This design was run with a modified .lib file in place of the original IHP SG13G2 PDK's. Gate delays, capacitances and power were changed (see the excerpt below), so these are not the results of the original IHP SG13G2. The PDK's .lef, .gds and wire RC files are unchanged.

### src/rtl/bcd_scan_pkg.sv
// rtl/bcd_scan_pkg.sv - shared types and constants for the BCD scan counter
//
// Purpose: digit/select types, digit count and the scan-state encoding used
// by bcd_digit, bcd_scan_counter_if and bcd_scan_counter.
// Ports: none (package).
package bcd_scan_pkg;

  localparam int NUM_DIGITS = 4;

  typedef logic [3:0] bcd_t;
  typedef logic [1:0] sel_t;

  localparam bcd_t BCD_MAX = 4'd9;

  // One state per displayed digit slot.
  typedef enum logic [1:0] {
    S0 = 2'd0,
    S1 = 2'd1,
    S2 = 2'd2,
    S3 = 2'd3
  } scan_state_t;

endpackage

### src/rtl/bcd_scan_counter_if.sv
// rtl/bcd_scan_counter_if.sv - control/display bundle of the BCD scan counter
//
// Purpose: groups the run/clear controls and the registered display outputs.
// Ports (signals):
//   run    - prescaler enable
//   clr    - synchronous clear of prescaler and count
//   digit  - BCD value of the slot being scanned (to decoder x input)
//   an_n   - active-low digit enables, bit i = digit i
//   count  - packed BCD count, [3:0] = units
//   wrap   - one-cycle pulse on 9999 -> 0000
// Modports: master (controller side), slave (counter side).
interface bcd_scan_counter_if;
  import bcd_scan_pkg::*;

  logic        run;
  logic        clr;
  bcd_t        digit;
  logic [3:0]  an_n;
  logic [15:0] count;
  logic        wrap;

  modport master (
    output run, clr,
    input  digit, an_n, count, wrap
  );

  modport slave (
    input  run, clr,
    output digit, an_n, count, wrap
  );

endinterface

### src/rtl/bcd_digit.sv
// rtl/bcd_digit.sv - one decade of the BCD counter
//
// Purpose: single 0..9 decade with clear and increment, carry-out combinational.
// Ports:
//   clk, rst_n - clock, asynchronous active-low reset
//   clr        - synchronous clear (priority over inc)
//   inc        - increment this decade this cycle
//   q          - current decade value
//   co         - carry into next decade: inc && q == 9
module bcd_digit
  import bcd_scan_pkg::*;
(
  input  logic clk,
  input  logic rst_n,
  input  logic clr,
  input  logic inc,
  output bcd_t q,
  output logic co
);

  assign co = inc && (q == BCD_MAX);

  always_ff @(posedge clk or negedge rst_n) begin
    if (!rst_n) begin
      q <= '0;
    end else if (clr) begin
      q <= '0;
    end else if (inc) begin
      q <= (q == BCD_MAX) ? bcd_t'(0) : q + bcd_t'(1);
    end
  end

endmodule

### src/rtl/bcd_scan_counter.sv
// rtl/bcd_scan_counter.sv - four-digit BCD counter with multiplexed digit scanner
//
// Purpose: prescaled 0000..9999 BCD counter feeding a time-multiplexed
// 7-segment digit scanner. All outputs registered.
// Optional feature: define BCD_SCAN_LEAD_ZERO_BLANK_EN for leading-zero blanking.
// Parameters:
//   TICK_DIV - clock cycles per count increment (>= 1)
//   SCAN_DIV - clock cycles per scan slot (>= 1)
// Ports:
//   clk   - system clock, rising edge
//   rst_n - asynchronous active-low reset
//   bus   - bcd_scan_counter_if.slave (run, clr, digit, an_n, count, wrap)
module bcd_scan_counter
  import bcd_scan_pkg::*;
#(
  parameter int TICK_DIV = 50_000_000,
  parameter int SCAN_DIV = 50_000
) (
  input  logic                clk,
  input  logic                rst_n,
  bcd_scan_counter_if.slave   bus
);

  localparam int PRE_W  = (TICK_DIV > 1) ? $clog2(TICK_DIV) : 1;
  localparam int SCAN_W = (SCAN_DIV > 1) ? $clog2(SCAN_DIV) : 1;
  localparam logic [PRE_W-1:0]  PRE_LAST  = PRE_W'(TICK_DIV - 1);
  localparam logic [SCAN_W-1:0] SCAN_LAST = SCAN_W'(SCAN_DIV - 1);

  // ---------------- prescaler ----------------
  logic [PRE_W-1:0] pre;
  logic             tick;

  // With TICK_DIV=1, pre is stuck at 0 == PRE_LAST so tick follows run.
  assign tick = bus.run && (pre == PRE_LAST);

  always_ff @(posedge clk or negedge rst_n) begin
    if (!rst_n) begin
      pre <= '0;
    end else if (bus.clr || tick) begin
      pre <= '0;
    end else if (bus.run) begin
      pre <= pre + PRE_W'(1);
    end
  end

  // ---------------- BCD decades ----------------
  bcd_t                  q [NUM_DIGITS];
  logic [NUM_DIGITS-1:0] inc;
  logic [NUM_DIGITS-1:0] co;

  for (genvar g = 0; g < NUM_DIGITS; g++) begin : g_digit
    // co already contains the lower inc, so chaining co is tick && AND of lower carries.
    if (g == 0) begin : g_first
      assign inc[g] = tick;
    end else begin : g_rest
      assign inc[g] = co[g-1];
    end

    bcd_digit u_digit (
      .clk   (clk),
      .rst_n (rst_n),
      .clr   (bus.clr),
      .inc   (inc[g]),
      .q     (q[g]),
      .co    (co[g])
    );
  end

  assign bus.count = {q[3], q[2], q[1], q[0]};

  // ---------------- wrap pulse ----------------
  logic wrap_q;

  // co[3] means tick with all decades at 9; a coincident clr suppresses the pulse.
  always_ff @(posedge clk or negedge rst_n) begin
    if (!rst_n) begin
      wrap_q <= 1'b0;
    end else begin
      wrap_q <= co[NUM_DIGITS-1] && !bus.clr;
    end
  end

  assign bus.wrap = wrap_q;

  // ---------------- scanner ----------------
  logic [SCAN_W-1:0] scan_cnt;
  logic              scan_last;
  scan_state_t       state_q;
  scan_state_t       state_d;
  sel_t              sel;

  assign scan_last = (scan_cnt == SCAN_LAST);

  always_ff @(posedge clk or negedge rst_n) begin
    if (!rst_n) begin
      scan_cnt <= '0;
    end else if (scan_last) begin
      scan_cnt <= '0;
    end else begin
      scan_cnt <= scan_cnt + SCAN_W'(1);
    end
  end

  always_ff @(posedge clk or negedge rst_n) begin
    if (!rst_n) begin
      state_q <= S0;
    end else begin
      state_q <= state_d;
    end
  end

  always_comb begin
    state_d = state_q;
    sel     = sel_t'(state_q);
    if (scan_last) begin
      case (state_q)
        S0:      state_d = S1;
        S1:      state_d = S2;
        S2:      state_d = S3;
        S3:      state_d = S0;
        default: state_d = S0;
      endcase
    end
  end

  // ---------------- blanking ----------------
  logic blank;

`ifdef BCD_SCAN_LEAD_ZERO_BLANK_EN
  logic [NUM_DIGITS-1:0] zero_above;  // bit i: digits i..3 are all zero

  always_comb begin
    zero_above    = '0;
    zero_above[3] = (q[3] == 4'd0);
    zero_above[2] = zero_above[3] && (q[2] == 4'd0);
    zero_above[1] = zero_above[2] && (q[1] == 4'd0);
    zero_above[0] = zero_above[1] && (q[0] == 4'd0);
  end

  // Units digit is never blanked.
  assign blank = (sel != 2'd0) && zero_above[sel];
`else
  assign blank = 1'b0;
`endif

  // ---------------- output register ----------------
  bcd_t       digit_q;
  logic [3:0] an_q;

  always_ff @(posedge clk or negedge rst_n) begin
    if (!rst_n) begin
      digit_q <= '0;
      an_q    <= 4'b1110;
    end else if (blank) begin
      digit_q <= '0;
      an_q    <= 4'b1111;
    end else begin
      digit_q <= q[sel];
      an_q    <= ~(4'b0001 << sel);
    end
  end

  assign bus.digit = digit_q;
  assign bus.an_n  = an_q;

endmodule

### src/flat_wrapper.sv
// flat-port wrapper written by rule: the top's interface ports become plain ports
module bcd_scan_counter_flat import bcd_scan_pkg::*;
#(
  parameter int TICK_DIV = 50_000_000,
  parameter int SCAN_DIV = 50_000
)
  (clk, rst_n, bus_run, bus_clr, bus_digit, bus_an_n, bus_count, bus_wrap);
  bcd_scan_counter_if bus_i ();
  input  logic clk;
  input  logic rst_n;
  input wire logic [$bits(bus_i.run)-1:0] bus_run;
  input wire logic [$bits(bus_i.clr)-1:0] bus_clr;
  output wire logic [$bits(bus_i.digit)-1:0] bus_digit;
  output wire logic [$bits(bus_i.an_n)-1:0] bus_an_n;
  output wire logic [$bits(bus_i.count)-1:0] bus_count;
  output wire logic [$bits(bus_i.wrap)-1:0] bus_wrap;
  assign bus_i.run = bus_run;
  assign bus_i.clr = bus_clr;
  assign bus_digit = bus_i.digit;
  assign bus_an_n = bus_i.an_n;
  assign bus_count = bus_i.count;
  assign bus_wrap = bus_i.wrap;
  bcd_scan_counter #(.TICK_DIV(TICK_DIV), .SCAN_DIV(SCAN_DIV)) u_core (.clk(clk), .rst_n(rst_n), .bus(bus_i));
endmodule
### config.mk
export PLATFORM = ihp-sg13g2
export DESIGN_NAME = bcd_scan_counter_flat
export DESIGN_NICKNAME = d
export VERILOG_FILES = /design/src/rtl/bcd_scan_pkg.sv /design/src/rtl/bcd_scan_counter_if.sv /design/src/rtl/bcd_digit.sv /design/src/rtl/bcd_scan_counter.sv /design/src/flat_wrapper.sv
export SDC_FILE = /design/constraint.sdc
export NUM_CORES = 1
export LEC_CHECK = 0
export ABC_AREA = 0
export BUFFER_PORTS_ARGS = -buffer_cell sg13g2_buf_2
export CAP_MARGIN = 20
export CORE_ASPECT_RATIO = 2
export CORE_UTILIZATION = 45
export CTS_CLUSTER_SIZE = 4
export DETAILED_ROUTE_END_ITERATION = 10
export LIB_FILES = /design/modified/sg13g2_stdcell_typ_1p20V_25C.lib
export SLEW_MARGIN = 40
export SYNTH_ARGS = -nofsm -noshare
export SYNTH_HDL_FRONTEND = slang
export SYNTH_HIERARCHICAL = 1
export SYNTH_SLANG_ARGS = --single-unit
### constraint.sdc
create_clock -name clk -period 5.5 [get_ports clk]
set_input_delay 1.65 -clock clk [delete_from_list [all_inputs] [get_ports clk]]
set_output_delay 1.65 -clock clk [all_outputs]
set_load 0.01 [all_outputs]
### ihp-sg13g2_excerpts/config.mk
# Some lines of ihp-sg13g2/config.mk
# A value set with ?= is a default, which the design's own settings replace.
export DONT_USE_CELLS += \
sg13g2_lgcp_1 \
sg13g2_sighold \
sg13g2_slgcp_1 \
sg13g2_dfrbp_2
export CORE_MARGIN ?= 17.5
export PLACE_DENSITY ?= 0.65
export MIN_ROUTING_LAYER    ?= Metal2
export MAX_ROUTING_LAYER    ?= Metal5
### ihp-sg13g2_excerpts/tech.lef
# Some lines of ihp-sg13g2/lef/sg13g2_tech.lef
LAYER Metal2
  TYPE ROUTING ;
  DIRECTION VERTICAL ;
  PITCH 0.48 ;
  WIDTH 0.20 ;
END Metal2
LAYER Metal3
  TYPE ROUTING ;
  DIRECTION HORIZONTAL ;
  PITCH 0.42 ;
  WIDTH 0.20 ;
END Metal3
LAYER Metal4
  TYPE ROUTING ;
  DIRECTION VERTICAL ;
  PITCH 0.48 ;
  WIDTH 0.20 ;
END Metal4
LAYER Metal5
  TYPE ROUTING ;
  DIRECTION HORIZONTAL ;
  PITCH 0.42 ;
  WIDTH 0.20 ;
END Metal5
# Some lines of ihp-sg13g2/lef/sg13g2_stdcell.lef
SITE CoreSite
  CLASS CORE ;
  SIZE 0.48 BY 3.78 ;
END CoreSite
### ihp-sg13g2_excerpts/setRC.tcl
# Some lines of ihp-sg13g2/setRC.tcl
# kohm/um and pF/um, for estimates until the routed wires are extracted.
set_layer_rc -layer Metal2 -resistance 2.53519E-03 -capacitance 1.69121E-04
set_layer_rc -layer Metal3 -resistance 1.54329E-03 -capacitance 1.82832E-04
set_layer_rc -layer Metal4 -resistance 6.31424E-04 -capacitance 1.66454E-04
set_layer_rc -layer Metal5 -resistance 6.84051E-04 -capacitance 8.57431E-05
set_wire_rc -signal -resistance 2.07259E-03 -capacitance 1.73072E-04
set_wire_rc -clock -resistance 2.48603E-03 -capacitance 1.44812E-04
### ihp-sg13g2_excerpts/modified/cells.lib
/* Modified .lib (not the original IHP SG13G2 values) */
/* Excerpt of the modified library that the flow read. Cells: for some kinds of gate, the type with
   the most instances after synthesis of the first run. Some cells of the worst setup path after
   layout of the first run are included. Some of that path's arcs have their delay table, with only
   the index points near the path's slews and loads. Further tables are examples, with their first
   few index points only. Everything else is left out. */
/* /design/modified/sg13g2_stdcell_typ_1p20V_25C.lib (modified) */
library (sg13g2_stdcell_typ_1p20V_25C) {
  delay_model : table_lookup;
  capacitive_load_unit (1,pf);
  leakage_power_unit : "1pW";
  time_unit : "1ns";
  voltage_unit : "1V";
  input_threshold_pct_fall : 50;
  input_threshold_pct_rise : 50;
  nom_voltage : 1.2;
  output_threshold_pct_fall : 50;
  output_threshold_pct_rise : 50;
  slew_lower_threshold_pct_fall : 20;
  slew_lower_threshold_pct_rise : 20;
  slew_upper_threshold_pct_fall : 80;
  slew_upper_threshold_pct_rise : 80;
  power_lut_template (POWER_7x7ds1) {
    variable_1 : input_transition_time;
    variable_2 : total_output_net_capacitance;
  }
  lu_table_template (TIMING_DELAY_7x7ds1) {
    variable_1 : input_net_transition;
    variable_2 : total_output_net_capacitance;
  }
  power_lut_template (passive_POWER_7x1ds1) {
    variable_1 : input_transition_time;
  }
  cell (sg13g2_a21oi_2) {
    area : 14.5152;
    pin (Y) {
      direction : "output";
      function : "!((A1*A2)+B1)";
      max_capacitance : 0.6;
      timing () {
        related_pin : "A1";
        timing_sense : negative_unate;
        timing_type : combinational;
        cell_fall (TIMING_DELAY_7x7ds1) {
          index_1 ("0.0186, 0.0966, 0.174");
          index_2 ("0.001, 0.0468");
          values ( \
            "0.0711062, 0.263249", \
            "0.125536, 0.34605", \
            "0.158911, 0.418603" \
          );
        }
      }
    }
    pin (A1) {
      direction : "input";
      capacitance : 0.00494108;
      rise_capacitance : 0.00489439;
      fall_capacitance : 0.00498777;
    }
    pin (A2) {
      direction : "input";
      capacitance : 0.00516824;
      rise_capacitance : 0.00524566;
      fall_capacitance : 0.00509082;
    }
    pin (B1) {
      direction : "input";
      capacitance : 0.00479409;
      rise_capacitance : 0.0049144;
      fall_capacitance : 0.00467378;
    }
  }
  cell (sg13g2_a221oi_1) {
    area : 14.5152;
    cell_leakage_power : 342.548;
    pin (Y) {
      direction : "output";
      function : "!((A1*A2)+(B1*B2)+C1)";
      max_capacitance : 0.3;
    }
    pin (A1) {
      direction : "input";
      capacitance : 0.00252157;
      rise_capacitance : 0.00250006;
      fall_capacitance : 0.00254307;
    }
    pin (A2) {
      direction : "input";
      capacitance : 0.0025521;
      rise_capacitance : 0.00259315;
      fall_capacitance : 0.00251106;
    }
    pin (B1) {
      direction : "input";
      capacitance : 0.00248585;
      rise_capacitance : 0.00247878;
      fall_capacitance : 0.00249292;
    }
    pin (B2) {
      direction : "input";
      capacitance : 0.0025675;
      rise_capacitance : 0.00262246;
      fall_capacitance : 0.00251255;
    }
    pin (C1) {
      direction : "input";
      capacitance : 0.00242752;
      rise_capacitance : 0.00249336;
      fall_capacitance : 0.00236167;
    }
  }
  cell (sg13g2_and2_2) {
    area : 10.8864;
    pin (X) {
      direction : "output";
      function : "(A*B)";
      max_capacitance : 0.6;
      timing () {
        related_pin : "B";
        timing_sense : positive_unate;
        timing_type : combinational;
        cell_rise (TIMING_DELAY_7x7ds1) {
          index_1 ("0.174, 0.3294");
          index_2 ("0.001, 0.0468, 0.078");
          values ( \
            "0.212574, 0.33061, 0.395484", \
            "0.266992, 0.390454, 0.455255" \
          );
        }
      }
    }
    pin (A) {
      direction : "input";
      capacitance : 0.00238632;
      rise_capacitance : 0.00239008;
      fall_capacitance : 0.00238255;
    }
    pin (B) {
      direction : "input";
      capacitance : 0.00240003;
      rise_capacitance : 0.00245473;
      fall_capacitance : 0.00234533;
    }
  }
  cell (sg13g2_and3_1) {
    area : 12.7008;
    cell_leakage_power : 287.458;
    pin (X) {
      direction : "output";
      function : "(A*B*C)";
      max_capacitance : 0.3;
    }
    pin (A) {
      direction : "input";
      capacitance : 0.00238358;
      rise_capacitance : 0.00237688;
      fall_capacitance : 0.00239026;
    }
    pin (B) {
      direction : "input";
      capacitance : 0.00236355;
      rise_capacitance : 0.00240314;
      fall_capacitance : 0.00232395;
    }
    pin (C) {
      direction : "input";
      capacitance : 0.00237113;
      rise_capacitance : 0.00242201;
      fall_capacitance : 0.00232025;
    }
  }
  cell (sg13g2_buf_1) {
    area : 7.2576;
    cell_leakage_power : 176.507;
    pin (X) {
      direction : "output";
      function : "A";
      max_capacitance : 0.3;
    }
    pin (A) {
      direction : "input";
      capacitance : 0.00203705;
      rise_capacitance : 0.00206346;
      fall_capacitance : 0.00201065;
    }
  }
  cell (sg13g2_buf_2) {
    area : 9.072;
    pin (X) {
      direction : "output";
      function : "A";
      max_capacitance : 0.6;
      timing () {
        related_pin : "A";
        timing_sense : positive_unate;
        timing_type : combinational;
        cell_rise (TIMING_DELAY_7x7ds1) {
          index_1 ("0.0186, 0.0966");
          index_2 ("0.001, 0.0468");
          values ( \
            "0.0728888, 0.164063", \
            "0.121561, 0.21414" \
          );
        }
      }
    }
    pin (A) {
      direction : "input";
      capacitance : 0.00235733;
      rise_capacitance : 0.0023967;
      fall_capacitance : 0.00231797;
    }
  }
  cell (sg13g2_dfrbpq_1) {
    area : 48.9888;
    cell_leakage_power : 1015.93;
    pin (Q) {
      direction : "output";
      function : "IQ";
      max_capacitance : 0.3;
      timing () {
        related_pin : "CLK";
        timing_sense : non_unate;
        timing_type : rising_edge;
        cell_rise (TIMING_DELAY_7x7ds1) {
          index_1 ("0.0186, 0.0966, 0.174");
          index_2 ("0.001, 0.0234, 0.039");
          values ( \
            "0.298556, 0.423172, 0.505906", \
            "0.370317, 0.496031, 0.578986", \
            "0.419344, 0.544828, 0.627762" \
          );
        }
      }
    }
    pin (CLK) {
      direction : "input";
      capacitance : 0.00229883;
      rise_capacitance : 0.00246456;
      fall_capacitance : 0.00210549;
      internal_power () {
        rise_power (passive_POWER_7x1ds1) {
          index_1 ("0.0186, 0.0966, 0.174");
          values ( \
            "0.0082851, 0.00799537, 0.00801517" \
          );
        }
      }
    }
    pin (D) {
      direction : "input";
      capacitance : 0.00117828;
      rise_capacitance : 0.00116991;
      fall_capacitance : 0.00118667;
    }
    pin (RESET_B) {
      direction : "input";
      capacitance : 0.00422193;
      rise_capacitance : 0.00423017;
      fall_capacitance : 0.00421506;
    }
    ff (IQ,IQN) {
      clear : "RESET_B'";
      clocked_on : "CLK";
      next_state : "D";
    }
  }
  cell (sg13g2_inv_1) {
    area : 5.4432;
    cell_leakage_power : 100.175;
    pin (Y) {
      direction : "output";
      function : "!(A)";
      max_capacitance : 0.3;
      timing () {
        related_pin : "A";
        timing_sense : negative_unate;
        timing_type : combinational;
        cell_rise (TIMING_DELAY_7x7ds1) {
          index_1 ("0.0186, 0.0966");
          index_2 ("0.001, 0.0234, 0.039");
          values ( \
            "0.0283793, 0.117158, 0.176829", \
            "0.0549701, 0.175783, 0.237832" \
          );
        }
      }
    }
    pin (A) {
      direction : "input";
      capacitance : 0.00309685;
      rise_capacitance : 0.00315274;
      fall_capacitance : 0.00304097;
    }
  }
  cell (sg13g2_mux4_1) {
    area : 38.1024;
    cell_leakage_power : 743.96;
    pin (X) {
      direction : "output";
      function : "(A0*(!S0*!S1))+(A1*(S0*!S1))+(A2*(!S0*S1))+(A3*(S0*S1))";
      max_capacitance : 0.3;
      timing () {
        related_pin : "A0";
        timing_sense : positive_unate;
        timing_type : combinational;
        cell_rise (TIMING_DELAY_7x7ds1) {
          index_1 ("0.0186, 0.0966, 0.174");
          index_2 ("0.001, 0.0234, 0.039");
          values ( \
            "0.160867, 0.254095, 0.306706", \
            "0.199422, 0.292808, 0.345439", \
            "0.231664, 0.326159, 0.378814" \
          );
        }
      }
    }
    pin (A0) {
      direction : "input";
      capacitance : 0.00228157;
      rise_capacitance : 0.00231722;
      fall_capacitance : 0.00224591;
    }
    pin (A1) {
      direction : "input";
      capacitance : 0.00226299;
      rise_capacitance : 0.00229645;
      fall_capacitance : 0.00222953;
    }
    pin (A2) {
      direction : "input";
      capacitance : 0.00228046;
      rise_capacitance : 0.0023147;
      fall_capacitance : 0.00224623;
    }
    pin (A3) {
      direction : "input";
      capacitance : 0.0023311;
      rise_capacitance : 0.00236438;
      fall_capacitance : 0.00229782;
    }
    pin (S0) {
      direction : "input";
      capacitance : 0.006764;
      rise_capacitance : 0.00806114;
      fall_capacitance : 0.00546686;
    }
    pin (S1) {
      direction : "input";
      capacitance : 0.0041148;
      rise_capacitance : 0.00416011;
      fall_capacitance : 0.0040695;
    }
  }
  cell (sg13g2_nand2_1) {
    area : 7.2576;
    cell_leakage_power : 168.178;
    pin (Y) {
      direction : "output";
      function : "!(A*B)";
      max_capacitance : 0.3;
      internal_power () {
        related_pin : "B";
        rise_power (POWER_7x7ds1) {
          index_1 ("0.0186, 0.0966");
          index_2 ("0.001, 0.0234, 0.039");
          values ( \
            "0.00224424, 0.00241398, 0.00238558", \
            "0.00206872, 0.00225736, 0.00226334" \
          );
        }
      }
    }
    pin (A) {
      direction : "input";
      capacitance : 0.0026262;
      rise_capacitance : 0.00266415;
      fall_capacitance : 0.00258824;
    }
    pin (B) {
      direction : "input";
      capacitance : 0.00271009;
      rise_capacitance : 0.00281739;
      fall_capacitance : 0.00260278;
    }
  }
  cell (sg13g2_nand4_1) {
    area : 10.8864;
    pin (Y) {
      direction : "output";
      function : "!(A*B*C*D)";
      max_capacitance : 0.3;
      timing () {
        related_pin : "D";
        timing_sense : negative_unate;
        timing_type : combinational;
        cell_fall (TIMING_DELAY_7x7ds1) {
          index_1 ("0.0186, 0.0966");
          index_2 ("0.001, 0.0234");
          values ( \
            "0.0879337, 0.276543", \
            "0.115322, 0.307384" \
          );
        }
      }
    }
    pin (A) {
      direction : "input";
      capacitance : 0.00261264;
      rise_capacitance : 0.00264125;
      fall_capacitance : 0.00258402;
    }
    pin (B) {
      direction : "input";
      capacitance : 0.00273941;
      rise_capacitance : 0.00282735;
      fall_capacitance : 0.00265146;
    }
    pin (C) {
      direction : "input";
      capacitance : 0.00275645;
      rise_capacitance : 0.00285596;
      fall_capacitance : 0.00265695;
    }
    pin (D) {
      direction : "input";
      capacitance : 0.0027294;
      rise_capacitance : 0.00284036;
      fall_capacitance : 0.00261845;
    }
  }
  cell (sg13g2_nor2_1) {
    area : 7.2576;
    cell_leakage_power : 148.433;
    pin (Y) {
      direction : "output";
      function : "!(A+B)";
      max_capacitance : 0.3;
      timing () {
        related_pin : "B";
        timing_sense : negative_unate;
        timing_type : combinational;
        cell_rise (TIMING_DELAY_7x7ds1) {
          index_1 ("0.0186, 0.0966, 0.174");
          index_2 ("0.001, 0.0234");
          values ( \
            "0.0404058, 0.191388", \
            "0.0664829, 0.231634", \
            "0.0805686, 0.269552" \
          );
        }
      }
    }
    pin (A) {
      direction : "input";
      capacitance : 0.00328393;
      rise_capacitance : 0.00325315;
      fall_capacitance : 0.00331471;
    }
    pin (B) {
      direction : "input";
      capacitance : 0.00315258;
      rise_capacitance : 0.00323219;
      fall_capacitance : 0.00307297;
    }
  }
  cell (sg13g2_o21ai_1) {
    area : 9.072;
    cell_leakage_power : 231.751;
    pin (Y) {
      direction : "output";
      function : "!((A1+A2)*B1)";
      max_capacitance : 0.3;
      timing () {
        related_pin : "A1";
        timing_sense : negative_unate;
        timing_type : combinational;
        cell_rise (TIMING_DELAY_7x7ds1) {
          index_1 ("0.0186, 0.0966");
          index_2 ("0.001, 0.0234");
          values ( \
            "0.0929097, 0.310842", \
            "0.132534, 0.355884" \
          );
        }
      }
    }
    pin (A1) {
      direction : "input";
      capacitance : 0.00394471;
      rise_capacitance : 0.00405309;
      fall_capacitance : 0.00383634;
    }
    pin (A2) {
      direction : "input";
      capacitance : 0.0039085;
      rise_capacitance : 0.00412722;
      fall_capacitance : 0.00368978;
    }
    pin (B1) {
      direction : "input";
      capacitance : 0.00375527;
      rise_capacitance : 0.00386056;
      fall_capacitance : 0.00364998;
    }
  }
  cell (sg13g2_or2_1) {
    area : 9.072;
    pin (X) {
      direction : "output";
      function : "(A+B)";
      max_capacitance : 0.3;
      timing () {
        related_pin : "B";
        timing_sense : positive_unate;
        timing_type : combinational;
        cell_fall (TIMING_DELAY_7x7ds1) {
          index_1 ("0.0186, 0.0966, 0.174");
          index_2 ("0.001, 0.0234");
          values ( \
            "0.114402, 0.200557", \
            "0.156909, 0.244216", \
            "0.187058, 0.276379" \
          );
        }
      }
    }
    pin (A) {
      direction : "input";
      capacitance : 0.00246875;
      rise_capacitance : 0.0024593;
      fall_capacitance : 0.00247819;
    }
    pin (B) {
      direction : "input";
      capacitance : 0.00229712;
      rise_capacitance : 0.00234896;
      fall_capacitance : 0.00224527;
    }
  }
  cell (sg13g2_or3_1) {
    area : 12.7008;
    cell_leakage_power : 208.488;
    pin (X) {
      direction : "output";
      function : "(A+B+C)";
      max_capacitance : 0.3;
    }
    pin (A) {
      direction : "input";
      capacitance : 0.00259423;
      rise_capacitance : 0.00260481;
      fall_capacitance : 0.00258366;
    }
    pin (B) {
      direction : "input";
      capacitance : 0.00252763;
      rise_capacitance : 0.00256438;
      fall_capacitance : 0.00249088;
    }
    pin (C) {
      direction : "input";
      capacitance : 0.00240308;
      rise_capacitance : 0.00249939;
      fall_capacitance : 0.00230678;
    }
  }
  cell (sg13g2_xnor2_1) {
    area : 14.5152;
    cell_leakage_power : 299.941;
    pin (Y) {
      direction : "output";
      function : "!(A^B)";
      max_capacitance : 0.3;
      timing () {
        related_pin : "A";
        timing_sense : non_unate;
        timing_type : combinational;
        cell_rise (TIMING_DELAY_7x7ds1) {
          index_1 ("0.0186, 0.0966");
          index_2 ("0.001, 0.0234, 0.039");
          values ( \
            "0.0946492, 0.324362, 0.480844", \
            "0.142572, 0.380334, 0.537449" \
          );
        }
      }
      internal_power () {
        related_pin : "B";
        rise_power (POWER_7x7ds1) {
          index_1 ("0.0186, 0.0966, 0.174");
          index_2 ("0.001, 0.0234");
          values ( \
            "0.00707965, 0.00705022", \
            "0.00677955, 0.00691986", \
            "0.00678451, 0.00693226" \
          );
        }
      }
    }
    pin (A) {
      direction : "input";
      capacitance : 0.0069148;
      rise_capacitance : 0.00695563;
      fall_capacitance : 0.00687398;
    }
    pin (B) {
      direction : "input";
      capacitance : 0.00625862;
      rise_capacitance : 0.00628482;
      fall_capacitance : 0.00623242;
    }
  }
}
Results with the modified .lib:
# Use of the excerpt's cells after synthesis of the first run
# cell_type count area_um2
set synth_cells_by_type {}
lappend synth_cells_by_type {dfrbpq_1 69 3380.2}
lappend synth_cells_by_type {xnor2_1 27 391.9}
lappend synth_cells_by_type {nand2_1 26 188.7}
lappend synth_cells_by_type {nor2_1 25 181.4}
lappend synth_cells_by_type {o21ai_1 20 181.4}
lappend synth_cells_by_type {nand4_1 15 163.3}
lappend synth_cells_by_type {a221oi_1 12 174.2}
lappend synth_cells_by_type {buf_1 12 87.1}
lappend synth_cells_by_type {inv_1 12 65.3}
lappend synth_cells_by_type {or3_1 11 139.7}
lappend synth_cells_by_type {a21oi_2 8 116.1}
lappend synth_cells_by_type {and3_1 6 76.2}
lappend synth_cells_by_type {or2_1 5 45.4}
lappend synth_cells_by_type {mux4_1 4 152.4}
lappend synth_cells_by_type {and2_2 4 43.5}
lappend synth_cells_by_type {buf_2 3 27.2}
lappend synth_cells_by_type {{other types (14)} 95 999.7}
lappend synth_cells_by_type {total 354 6413.9}

# Slew, load and delay along the final worst setup path of the first run
# Loads are pin plus wire capacitance. Wire resistance can move a delay away from a plain table lookup.
dict set report layout_launch {
  path_type {input-to-reg}
  port_arrival_ns 1.6500
}
# cell_type pins edges wire_delay_in_ns in_slew_ns fanout load_pF arc_delay_ns out_arrival_ns
set layout_path_arcs {}
lappend layout_path_arcs {buf_2 A->X rise->rise 0.0000 0.0000 6 0.0267 0.1121 1.7622}
lappend layout_path_arcs {nand4_1 D->Y rise->fall 0.0004 0.0822 2 0.0060 0.1526 1.9151}
lappend layout_path_arcs {or2_1 B->X fall->fall 0.0000 0.1259 1 0.0037 0.1790 2.0941}
lappend layout_path_arcs {nor4_1 D->Y fall->rise 0.0000 0.0463 2 0.0100 0.2149 2.3090}
lappend layout_path_arcs {and2_2 B->X rise->rise 0.0002 0.2619 2 0.0116 0.2715 2.5807}
lappend layout_path_arcs {nand2_1 B->Y rise->fall 0.0002 0.0722 1 0.0043 0.0710 2.6518}
lappend layout_path_arcs {nor2_1 B->Y fall->rise 0.0000 0.0549 4 0.0182 0.1734 2.8253}
lappend layout_path_arcs {and2_2 B->X rise->rise 0.0002 0.2133 2 0.0093 0.2480 3.0734}
lappend layout_path_arcs {nand2_1 B->Y rise->fall 0.0001 0.0654 1 0.0039 0.0666 3.1400}
lappend layout_path_arcs {nor2_1 B->Y fall->rise 0.0000 0.0524 4 0.0202 0.1862 3.3262}
lappend layout_path_arcs {and2_2 B->X rise->rise 0.0003 0.2246 2 0.0100 0.2539 3.5804}
lappend layout_path_arcs {nand2_1 B->Y rise->fall 0.0001 0.0673 1 0.0039 0.0675 3.6480}
lappend layout_path_arcs {nor2_1 B->Y fall->rise 0.0000 0.0541 4 0.0169 0.1642 3.8122}
lappend layout_path_arcs {and2_2 B->X rise->rise 0.0001 0.1931 2 0.0095 0.2412 4.0535}
lappend layout_path_arcs {a21oi_2 A1->Y rise->fall 0.0001 0.0668 1 0.0044 0.1204 4.1740}
lappend layout_path_arcs {o21ai_1 A1->Y fall->rise 0.0000 0.0816 1 0.0015 0.1304 4.3044}
dict set report layout_path_end {
  arrival_ns 4.3044
  required_time_ns 5.6225
  slack_ns 1.3181
}

Results with the modified .lib:
==> results of run 1 <==
cells by family (layout without fill, tap and decap cells):
group           after synthesis  after routing  synth area share
compound gates               41             41            0.0752
simple gates                173            173             0.255
flops                        69             69             0.527
mux                           5              5            0.0266
xor+xnor                     38             38            0.0860
buf+inv                      28             99            0.0303
worst max-delay path by stage:
stage / start / to
final: bus_run / u_core/g_digit[3].u_digit/q[3]$_DFFE_PN0P_
after global routing: bus_run / u_core/g_digit[3].u_digit/q[3]$_DFFE_PN0P_
after CTS: bus_run / u_core/g_digit[3].u_digit/q[3]$_DFFE_PN0P_
after detailed placement: bus_run / u_core/g_digit[3].u_digit/q[3]$_DFFE_PN0P_
after global placement: bus_run / u_core/g_digit[3].u_digit/q[3]$_DFFE_PN0P_
after floorplan: bus_run / u_core/g_digit[3].u_digit/q[3]$_DFFE_PN0P_
layer usage:
layer | track usage | up-vias | part of all wire
Metal2 | 0.175 | 1260 | 0.60
Metal4 | 0 | 2 | 0.019
Metal5 | 0 | - | 0.00067
Metal3 | 0.0885 | 61 | 0.38
Metal1 | - | 1443 | -
synthesized netlist by cell type:
cell | n | share of area
nor2_1 | 25 | 0.028
nand2b_1 | 6 | 0.0085
xor2_1 | 11 | 0.025
mux2_1 | 1 | 0.0028
nand2_1 | 26 | 0.029
buf_1 | 12 | 0.014
inv_1 | 12 | 0.010
or4_1 | 2 | 0.0045
buf_4 | 1 | 0.0023
nand4_1 | 15 | 0.025
nor3_1 | 19 | 0.027
xnor2_1 | 27 | 0.061
nor4_1 | 8 | 0.014
dfrbpq_1 | 69 | 0.53
nand3b_1 | 3 | 0.0059
nor2b_2 | 4 | 0.0079
nor2b_1 | 16 | 0.023
and2_2 | 4 | 0.0068
or2_1 | 5 | 0.0071
nand3_1 | 16 | 0.023
and3_1 | 6 | 0.012
a221oi_1 | 12 | 0.027
a21oi_2 | 8 | 0.018
or3_1 | 11 | 0.022
and2_1 | 5 | 0.0071
buf_2 | 3 | 0.0042
and4_1 | 2 | 0.0045
o21ai_1 | 20 | 0.028
mux4_1 | 4 | 0.024
a22oi_1 | 1 | 0.0017
report_power, final:
part	internal [W]	total, W	switching (W)
Sequential	0.000507	0.000509	0.00000138
Clock	0.000556	0.000713	0.000156
Combinational	0.00000447	0.0000144	0.00000987
layout make-up:
class / instances / share of cell area
flip-flops and latches: 69 / 0.444
multi-input cells: 257 / 0.373
repair buffers: 59 / 0.0629
clock buffers: 28 / 0.112
inverters: 12 / 0.00858
placed cells by master, fill, tap and decap left out, drive strengths merged, types with 11 or more instances in the layout:
cell / instances
nand3: 16
nand2: 26
nor2b: 20
a221oi: 12
o21ai: 20
xnor2: 27
nor2: 25
nand4: 15
xor2: 11
nor3: 19
dfrbpq: 69
or3: 11
inv: 12
buf: 87
registers in the layout (all words and copies together), names as in the netlist:
| register | flops |
|---|---|
| u_core/sel | 2 |
| u_core/bus.digit | 4 |
| u_core/scan_cnt | 16 |
| u_core/g_digit.u_digit/q | 16 |
| u_core/pre | 26 |
| u_core/bus.wrap | 1 |
| u_core/bus.an_n | 4 |
metrics by stage:
stage | area, sq um | power, W | instances
global placement | 6760 | 0.000529 | 397
global route | 7610 | 0.00127 | 425
finish | 7610 | 0.00124 | 425
CTS | 7610 | 0.00125 | 425
detailed placement | 6760 | 0.000529 | 397
floorplan | 6410 | 0.000518 | 354
==> impl_metrics.json, run 1 <==
{
  "start_util": 0.459,
  "finClkSkew_ns": 0.00934,
  "clk_latency_ns": 0.38,
  "ant_nets": 0,
  "cts_tree": "built",
  "finalSetupViolations": 0,
  "fillers": 766,
  "cts_setup_buffers": 0,
  "place_ws_ns": 0.918,
  "critPathBufInv": 1,
  "max_stage_delay_ns": 0.27,
  "start_kind": "input port",
  "tightest_slew_ns": 0.651,
  "ys.warnings.count": 8,
  "syn_avg_cell_area_sq_um": 18.1,
  "io_buffers": 28,
  "max-cap-violations": 0,
  "critPathKind": "in -> reg",
  "hold_violations": 0,
  "r2r_end": "u_core/g_digit[3].u_digit/q[3]$_DFFE_PN0P_",
  "drv_slew": 0,
  "core_area_sq_mm": 0.0140,
  "vias": 2766,
  "overflow": 0,
  "path_clk_slew_ns": 0.04,
  "r2r-start": "u_core/pre[14]$_DFFE_PN0P_",
  "min_to": "u_core/scan_cnt[13]$_DFF_PN0_",
  "tns_ns": 0,
  "num_antenna_cells": 0,
  "root_buffer": "buf_8",
  "clockBufferDepth": 2,
  "rows": 44,
  "cts_hold_buffers": 0,
  "wl_per_cell_microns": 24.7,
  "cts.sinks": 69,
  "crit_path_end_kind": "register",
  "violations": "max-fanout violations",
  "powerDensity_mw_per_mm2": 162,
  "hp-class": "reg -> reg",
  "multiInputGateArea_sq_mm": 0.00284,
  "worst_ep_required_time_ns": 5.62,
  "final_util": 0.545,
  "timing.slew.headroom": 0.740,
  "synth_area_sq_mm": 0.00641,
  "r2r_cells": 15,
  "syn-num-nets": 358,
  "fin_ws_ns": 1.32,
  "period_share": 0.760,
  "path_cells": "buf_2, nand4_1, or2_1, nor4_1, and2_2, nand2_1, nor2_1, and2_2, nand2_1, nor2_1, and2_2, nand2_1, nor2_1, and2_2, a21oi_2, o21ai_1",
  "grt_usage": 0.0635,
  "slowest_stage": "and2_2",
  "r2r_slack_ns": 2.04,
  "drv_fanout": 1,
  "status": "finished, violations left",
  "dieHeight_microns": 204,
  "drt_first_iter_violations": 153,
  "holdWs_ns": 0.605,
  "cp_top_family": "simple AND/OR/NAND/NOR gates",
  "synth_seq_cells": 69,
  "areaGrowthSynthToFinish_pct": 18.7,
  "layout.nets": 420,
  "crit_top_cell": "and2_2",
  "die_w_microns": 119,
  "crit_fanout": 6,
  "drive_gt1_frac": 0.169,
  "nWellTaps": 0,
  "gp_congestion": 0.467,
  "ff_latch_area_sq_mm": 0.00338,
  "vdd_drop_max_v": 0.00149,
  "wl_metal2_mm": 6.26,
  "h-tree-depth": 4,
  "vias_per_cell": 6.51,
  "post-route-drc-count": 0,
  "hp-start": "u_core/scan_cnt[13]$_DFF_PN0_",
  "io_pins": 29,
  "grt_pass1_wl_mm": 17.1,
  "netlist_instances": 354,
  "p_leak_nw": 697,
  "antenna_found_initial": 0,
  "rsz0062_at_grt": "false",
  "hold_depth": 1,
  "fp.dieArea_sq_mm": 0.0243,
  "drt_pass1_iterations": 4,
  "wl_metal3_mm": 4.01,
  "cts-resized-gates": 0,
  "grt_pass1_vias": 2748,
  "fin_crit_ns": 4.18,
  "cp.arrival_ns": 4.30,
  "ys_seq_area_frac": 0.527,
  "routed_wl_mm": 10.5,
  "synth_cell_types": 30,
  "fmax_ghz": 0.239,
  "cts_buffers": 17,
  "path_depth": 16,
  "dp.final_hpwl_mm": 7.89,
  "grt_max_degree": 17,
  "route.metal4.wl_microns": 204
}
Note: power is estimated with default switching activity, not from simulation.
==> run 2: changes to the inputs <==
- clock period: 5.5 -> 4 ns (I/O delays scaled with it)
Results with the modified .lib:
==> run 2 against run 1 <==
Against the previous run:
- the run still ends with max-fanout violations unresolved
- clock power rose by 38%
- non-clock buffer count rose by 1
- sequential share of layout area is 0.12 points lower
- cell count grew 0.24%
- register-to-register slack got worse by 1.5 ns
- clock skew is 0.0043 ns lower
- die area stayed put
- clock-buffer cell count stayed put
- final area increased by 0.26%
- wire length up 5.5%
- critical path type unchanged
- critical endpoint unchanged
- largest power group unchanged
- highest routed layer is now Metal4
==> impl_metrics.json, run 2 (synthesized netlist as in run 1, its figures left out) <==
{
  "status": "finished, violations left",
  "violations": "max-fanout violations",
  "cp.arrival_ns": 3.69,
  "h-tree-depth": 4,
  "fin_crit_ns": 3.58,
  "ant_nets": 0,
  "vdd_drop_max_v": 0.00297,
  "critPathKind": "in -> reg",
  "hold_violations": 0,
  "top_layer_used": "Metal4",
  "hp-class": "reg -> reg",
  "placed_area_sq_mm": 0.00678,
  "p_leak_nw": 695,
  "final_cell_mix": "69 x dfrbpq_1, 40 x buf_2, 31 x buf_1, 27 x xnor2_1, 26 x nand2_1",
  "cts_hold_buffers": 0,
  "nWellTaps": 0,
  "io_buffers": 28,
  "crit_fanout": 6,
  "drt_pass1_iterations": 4,
  "largest_reg_flops": 26,
  "drt_first_iter_violations": 153,
  "post-route-drc-count": 0,
  "die_w_microns": 119,
  "finalSetupViolations": 0,
  "start_util": 0.459,
  "clk_latency_ns": 0.38,
  "max-cap-violations": 0,
  "io_pins": 29,
  "cts_setup_buffers": 0,
  "rsz0062_at_grt": "false",
  "grt_max_degree": 17,
  "drive_gt1_frac": 0.174,
  "num_antenna_cells": 0,
  "drv_slew": 0,
  "holdWs_ns": 0.597,
  "grt_usage": 0.0666,
  "grt_pass1_wl_mm": 17.8,
  "crit_path_end_kind": "register",
  "areaGrowthSynthToFinish_pct": 19.0,
  "timing.slew.headroom": 0.730,
  "drv_fanout": 1,
  "root_buffer": "buf_8",
  "gp_congestion": 0.460,
  "finClkSkew_ns": 0.00506,
  "worst_ep_required_time_ns": 4.12,
  "fmax_ghz": 0.280,
  "mostFrequentLayoutCell": "dfrbpq_1",
  "cts_buffers": 17,
  "cts.sinks": 69,
  "wl_metal2_mm": 6.79,
  "vias": 2731,
  "start_kind": "input port",
  "rows": 44,
  "largestRegisters": "u_core/pre (26), u_core/g_digit.u_digit/q (16), u_core/scan_cnt (16)",
  "cts-resized-gates": 0,
  "tightest_slew_ns": 0.678,
  "finalInstanceArea_sq_mm": 0.00763,
  "core_area_sq_mm": 0.0140,
  "wl_metal3_mm": 4.02,
  "cts_tree": "built",
  "vias_per_cell": 6.41,
  "dieHeight_microns": 204,
  "overflow": 0,
  "tns_ns": 0,
  "routed_wl_mm": 11.1,
  "powerDensity_mw_per_mm2": 223,
  "wl_per_cell_microns": 26.0,
  "antenna_found_initial": 0,
  "fp.dieArea_sq_mm": 0.0243,
  "path_clk_slew_ns": 0.04,
  "grt_pass1_vias": 2758,
  "layout.nets": 421,
  "regMostFlops": "u_core/pre",
  "dp.final_hpwl_mm": 8.12,
  "period_share": 0.894,
  "route.metal4.wl_microns": 245,
  "clockBufferDepth": 2
}
## run 2: cell count changes in the layout (fill, tap and decap cells not counted)
cell and change:
buf_2 +1, nor4_2 +1, nor4_1 -1
## run 2: worst max-delay path, cell delays in order
cell and delay (ns):
buf_2 0.12, nand4_1 0.16, or2_1 0.19, nor4_2 0.15
and2_2 0.24, nand2_1 0.07, nor2_1 0.09, and2_2 0.20
nand2_1 0.06, nor2_1 0.18, and2_2 0.26, nand2_1 0.07
nor2_1 0.17, and2_2 0.25, a21oi_2 0.13, o21ai_1 0.14
## run 2: per-layer routing
layer | up-vias | track usage
Metal3 | 52 | 0.0873
Metal1 | 1449 | -
Metal5 | - | 0
Metal4 | 0 | 0.00113
Metal2 | 1230 | 0.189
## run 2: cell type report
type / instances / area, sq um
Clock buffer: 28 / 849
Multi-Input combinational cell: 257 / 2850
Fill cell: 757 / 6340
Inverter: 12 / 65.3
Timing Repair Buffer: 60 / 488
Sequential cell: 69 / 3380
## run 2: metrics by stage
step / utilization / setup WS, ns / cells / power, W
after detailed placement: 0.486 / 0.0646 / 398 / 0.000728
after global routing: 0.546 / 0.191 / 426 / 0.00174
after floorplan: - / 0.0229 / 354 / 0.000712
after CTS: 0.546 / 0.441 / 426 / 0.00171
after global placement: 0.486 / 0.158 / 398 / 0.000728
final: 0.546 / 0.425 / 426 / 0.00170
## run 2: path summary, 6_finish.rpt
kind / startpoint / endpoint / slack [ns] / cells after the start
max: bus_run / u_core/g_digit[3].u_digit/q[3]$_DFFE_PN0P_ / 0.42 / 16
max reg2reg: u_core/pre[0]$_DFFE_PN0P_ / u_core/g_digit[3].u_digit/q[3]$_DFFE_PN0P_ / 0.55 / 15
min in group asynchronous: rst_n / u_core/scan_cnt[0]$_DFF_PN0_ / 1.21 / 1
min: u_core/sel[1]$_DFFE_PN0P_ / u_core/bus.an_n[1]$_DFF_PN1_ / 0.60 / 1
max in group asynchronous: rst_n / u_core/g_digit[0].u_digit/q[0]$_DFFE_PN0P_ / 1.80 / 4
min reg2reg: u_core/sel[1]$_DFFE_PN0P_ / u_core/bus.an_n[1]$_DFF_PN1_ / 0.60 / 1
## run 2: report_power, final
part,internal (W),switching (W)
Sequential,0.000697,0.00000204
Combinational,0.00000616,0.0000141
Clock,0.000765,0.000218
Total,0.00147,0.000234
==> run 3: changes to the inputs <==
- CORE_MARGIN: not set -> 20
- TNS_END_PERCENT: not set -> 10
Results with the modified .lib:
==> run 3 against run 2 <==
Against the previous run:
- the flow still finishes with violations (max-fanout violations)
- utilization rose by 1.2 points
- first-iteration DRC count is 2.6% higher
- power barely moved
- maximum frequency is 1.6% higher
- sequential power barely moved
- combinational power about the same
- global-route usage down 0.72 points
- cell count is 0.47% lower
- via count decreased by 1.5%
- critical path type unchanged
- largest power group unchanged
==> impl_metrics.json, run 3 (synthesized netlist as in run 1, its figures left out) <==
{
  "mostFrequentLayoutCell": "dfrbpq_1",
  "wl_per_cell_microns": 25.3,
  "regMostFlops": "u_core/pre",
  "cp.arrival_ns": 3.64,
  "clk_latency_ns": 0.38,
  "dp.cells": 396,
  "cts_setup_buffers": 0,
  "fillers": 736,
  "tightest_slew_ns": 0.554,
  "final_cell_mix": "69 x dfrbpq_1, 41 x buf_2, 28 x buf_1, 27 x xnor2_1, 26 x nand2_1",
  "drt_first_iter_violations": 157,
  "crit_fanout": 6,
  "dp.final_hpwl_mm": 8.05,
  "fmax_ghz": 0.284,
  "clockBufferDepth": 2,
  "hold_violations": 0,
  "die_w_microns": 124,
  "crit_start": "bus_run",
  "fin_crit_ns": 3.52,
  "hp-start": "u_core/sel[0]$_DFFE_PN0P_",
  "drv_slew": 0,
  "nWellTaps": 0,
  "tns_ns": 0,
  "max-cap-violations": 0,
  "drv_fanout": 1,
  "critPathKind": "in -> reg",
  "io_buffers": 28,
  "hp-class": "reg -> reg",
  "overflow": 0,
  "grt_max_degree": 17,
  "vdd_drop_max_v": 0.00185,
  "layout.nets": 419,
  "drt_pass1_iterations": 5,
  "grt_pass1_wl_mm": 17.1,
  "finClkSkew_ns": 0.00608,
  "powerDensity_mw_per_mm2": 224,
  "antenna_found_initial": 0,
  "cts.sinks": 69,
  "drive_gt1_frac": 0.177,
  "path_clk_slew_ns": 0.04,
  "cts_buffers": 17,
  "h-tree-depth": 4,
  "holdWs_ns": 0.601,
  "p_leak_nw": 666,
  "cts_tree": "built",
  "cts_hold_buffers": 0,
  "r2r_cells": 15,
  "grt_pass1_vias": 2642,
  "cts-resized-gates": 0,
  "vias_per_cell": 6.35,
  "start_kind": "input port",
  "num_antenna_cells": 0,
  "largest_reg_flops": 26,
  "io_pins": 29,
  "start_util": 0.470,
  "r2r-start": "u_core/pre[0]$_DFFE_PN0P_",
  "period_share": 0.879,
  "status": "finished, violations left",
  "final_cells": 424,
  "total_power_w": 0.00170,
  "crit_path_end_kind": "register",
  "gp_congestion": 0.501,
  "rows": 43,
  "timing.slew.headroom": 0.779,
  "areaGrowthSynthToFinish_pct": 18.8,
  "worst_ep_required_time_ns": 4.12,
  "largestRegisters": "u_core/pre (26), u_core/g_digit.u_digit/q (16), u_core/scan_cnt (16)",
  "rsz0062_at_grt": "false",
  "routed_wl_mm": 10.7,
  "dieHeight_microns": 209,
  "core_area_sq_mm": 0.0137,
  "vias": 2691,
  "ant_nets": 0,
  "grt_usage": 0.0593,
  "violations": "max-fanout violations",
  "root_buffer": "buf_8",
  "finalSetupViolations": 0,
  "fp.dieArea_sq_mm": 0.0260,
  "hold_depth": 1,
  "post-route-drc-count": 0
}
==> run 3: cell count changes in the layout (fill, tap and decap cells not counted), sizes merged <==
| cell | previous run | this run |
|---|---|---|
| buf | 88 | 86 |
==> run 3: metrics by stage <==
stage | utilization | instance area, sq um | setup WS, ns
after detailed placement | 0.496 | 6770 | 0.101
after global placement | 0.496 | 6770 | 0.166
after floorplan | - | 6440 | 0.0229
after global routing | 0.558 | 7620 | 0.297
after CTS | 0.558 | 7620 | 0.484
final | 0.558 | 7620 | 0.482
==> run 3: cell type report <==
class	instances	area, sq um	area share
Sequential cell	69	3380	0.444
Multi-Input combinational cell	257	2850	0.374
Clock buffer	28	849	0.111
Timing Repair Buffer	58	475	0.0624
Inverter	12	65.3	0.00857
==> run 3: layer usage <==
metal	wire, microns	part of all wire	up-vias	GRT usage
Metal1	-	-	1437	-
Metal2	6530	0.61	1218	0.172
Metal5	0	0	-	0
Metal4	207	0.019	0	0
Metal3	4010	0.37	36	0.0769
==> run 3: final timing paths <==
path | endpoint | slack, ns
max | u_core/g_digit[3].u_digit/q[3]$_DFFE_PN0P_ | 0.48
min | u_core/bus.an_n[1]$_DFF_PN1_ | 0.60
max reg2reg | u_core/g_digit[3].u_digit/q[3]$_DFFE_PN0P_ | 0.61
min reg2reg | u_core/bus.an_n[1]$_DFF_PN1_ | 0.60
max in group asynchronous | u_core/scan_cnt[8]$_DFF_PN0_ | 1.90
min in group asynchronous | u_core/sel[1]$_DFFE_PN0P_ | 1.18
==> run 3: worst max-delay path: stages <==
cell	delay, ns
buf_2	0.11
nand4_1	0.15
or2_1	0.19
nor4_2	0.14
and2_2	0.24
nand2_1	0.07
nor2_1	0.09
and2_2	0.21
nand2_1	0.07
nor2_1	0.18
and2_2	0.25
nand2_1	0.07
nor2_1	0.16
and2_2	0.24
a21oi_2	0.12
o21ai_1	0.14
==> run 3: power breakdown <==
group	switching [W]	internal, W
clock	0.000219	0.000765
sequential	0.00000185	0.000697
combinational	0.0000139	0.00000607
total	0.000235	0.00147
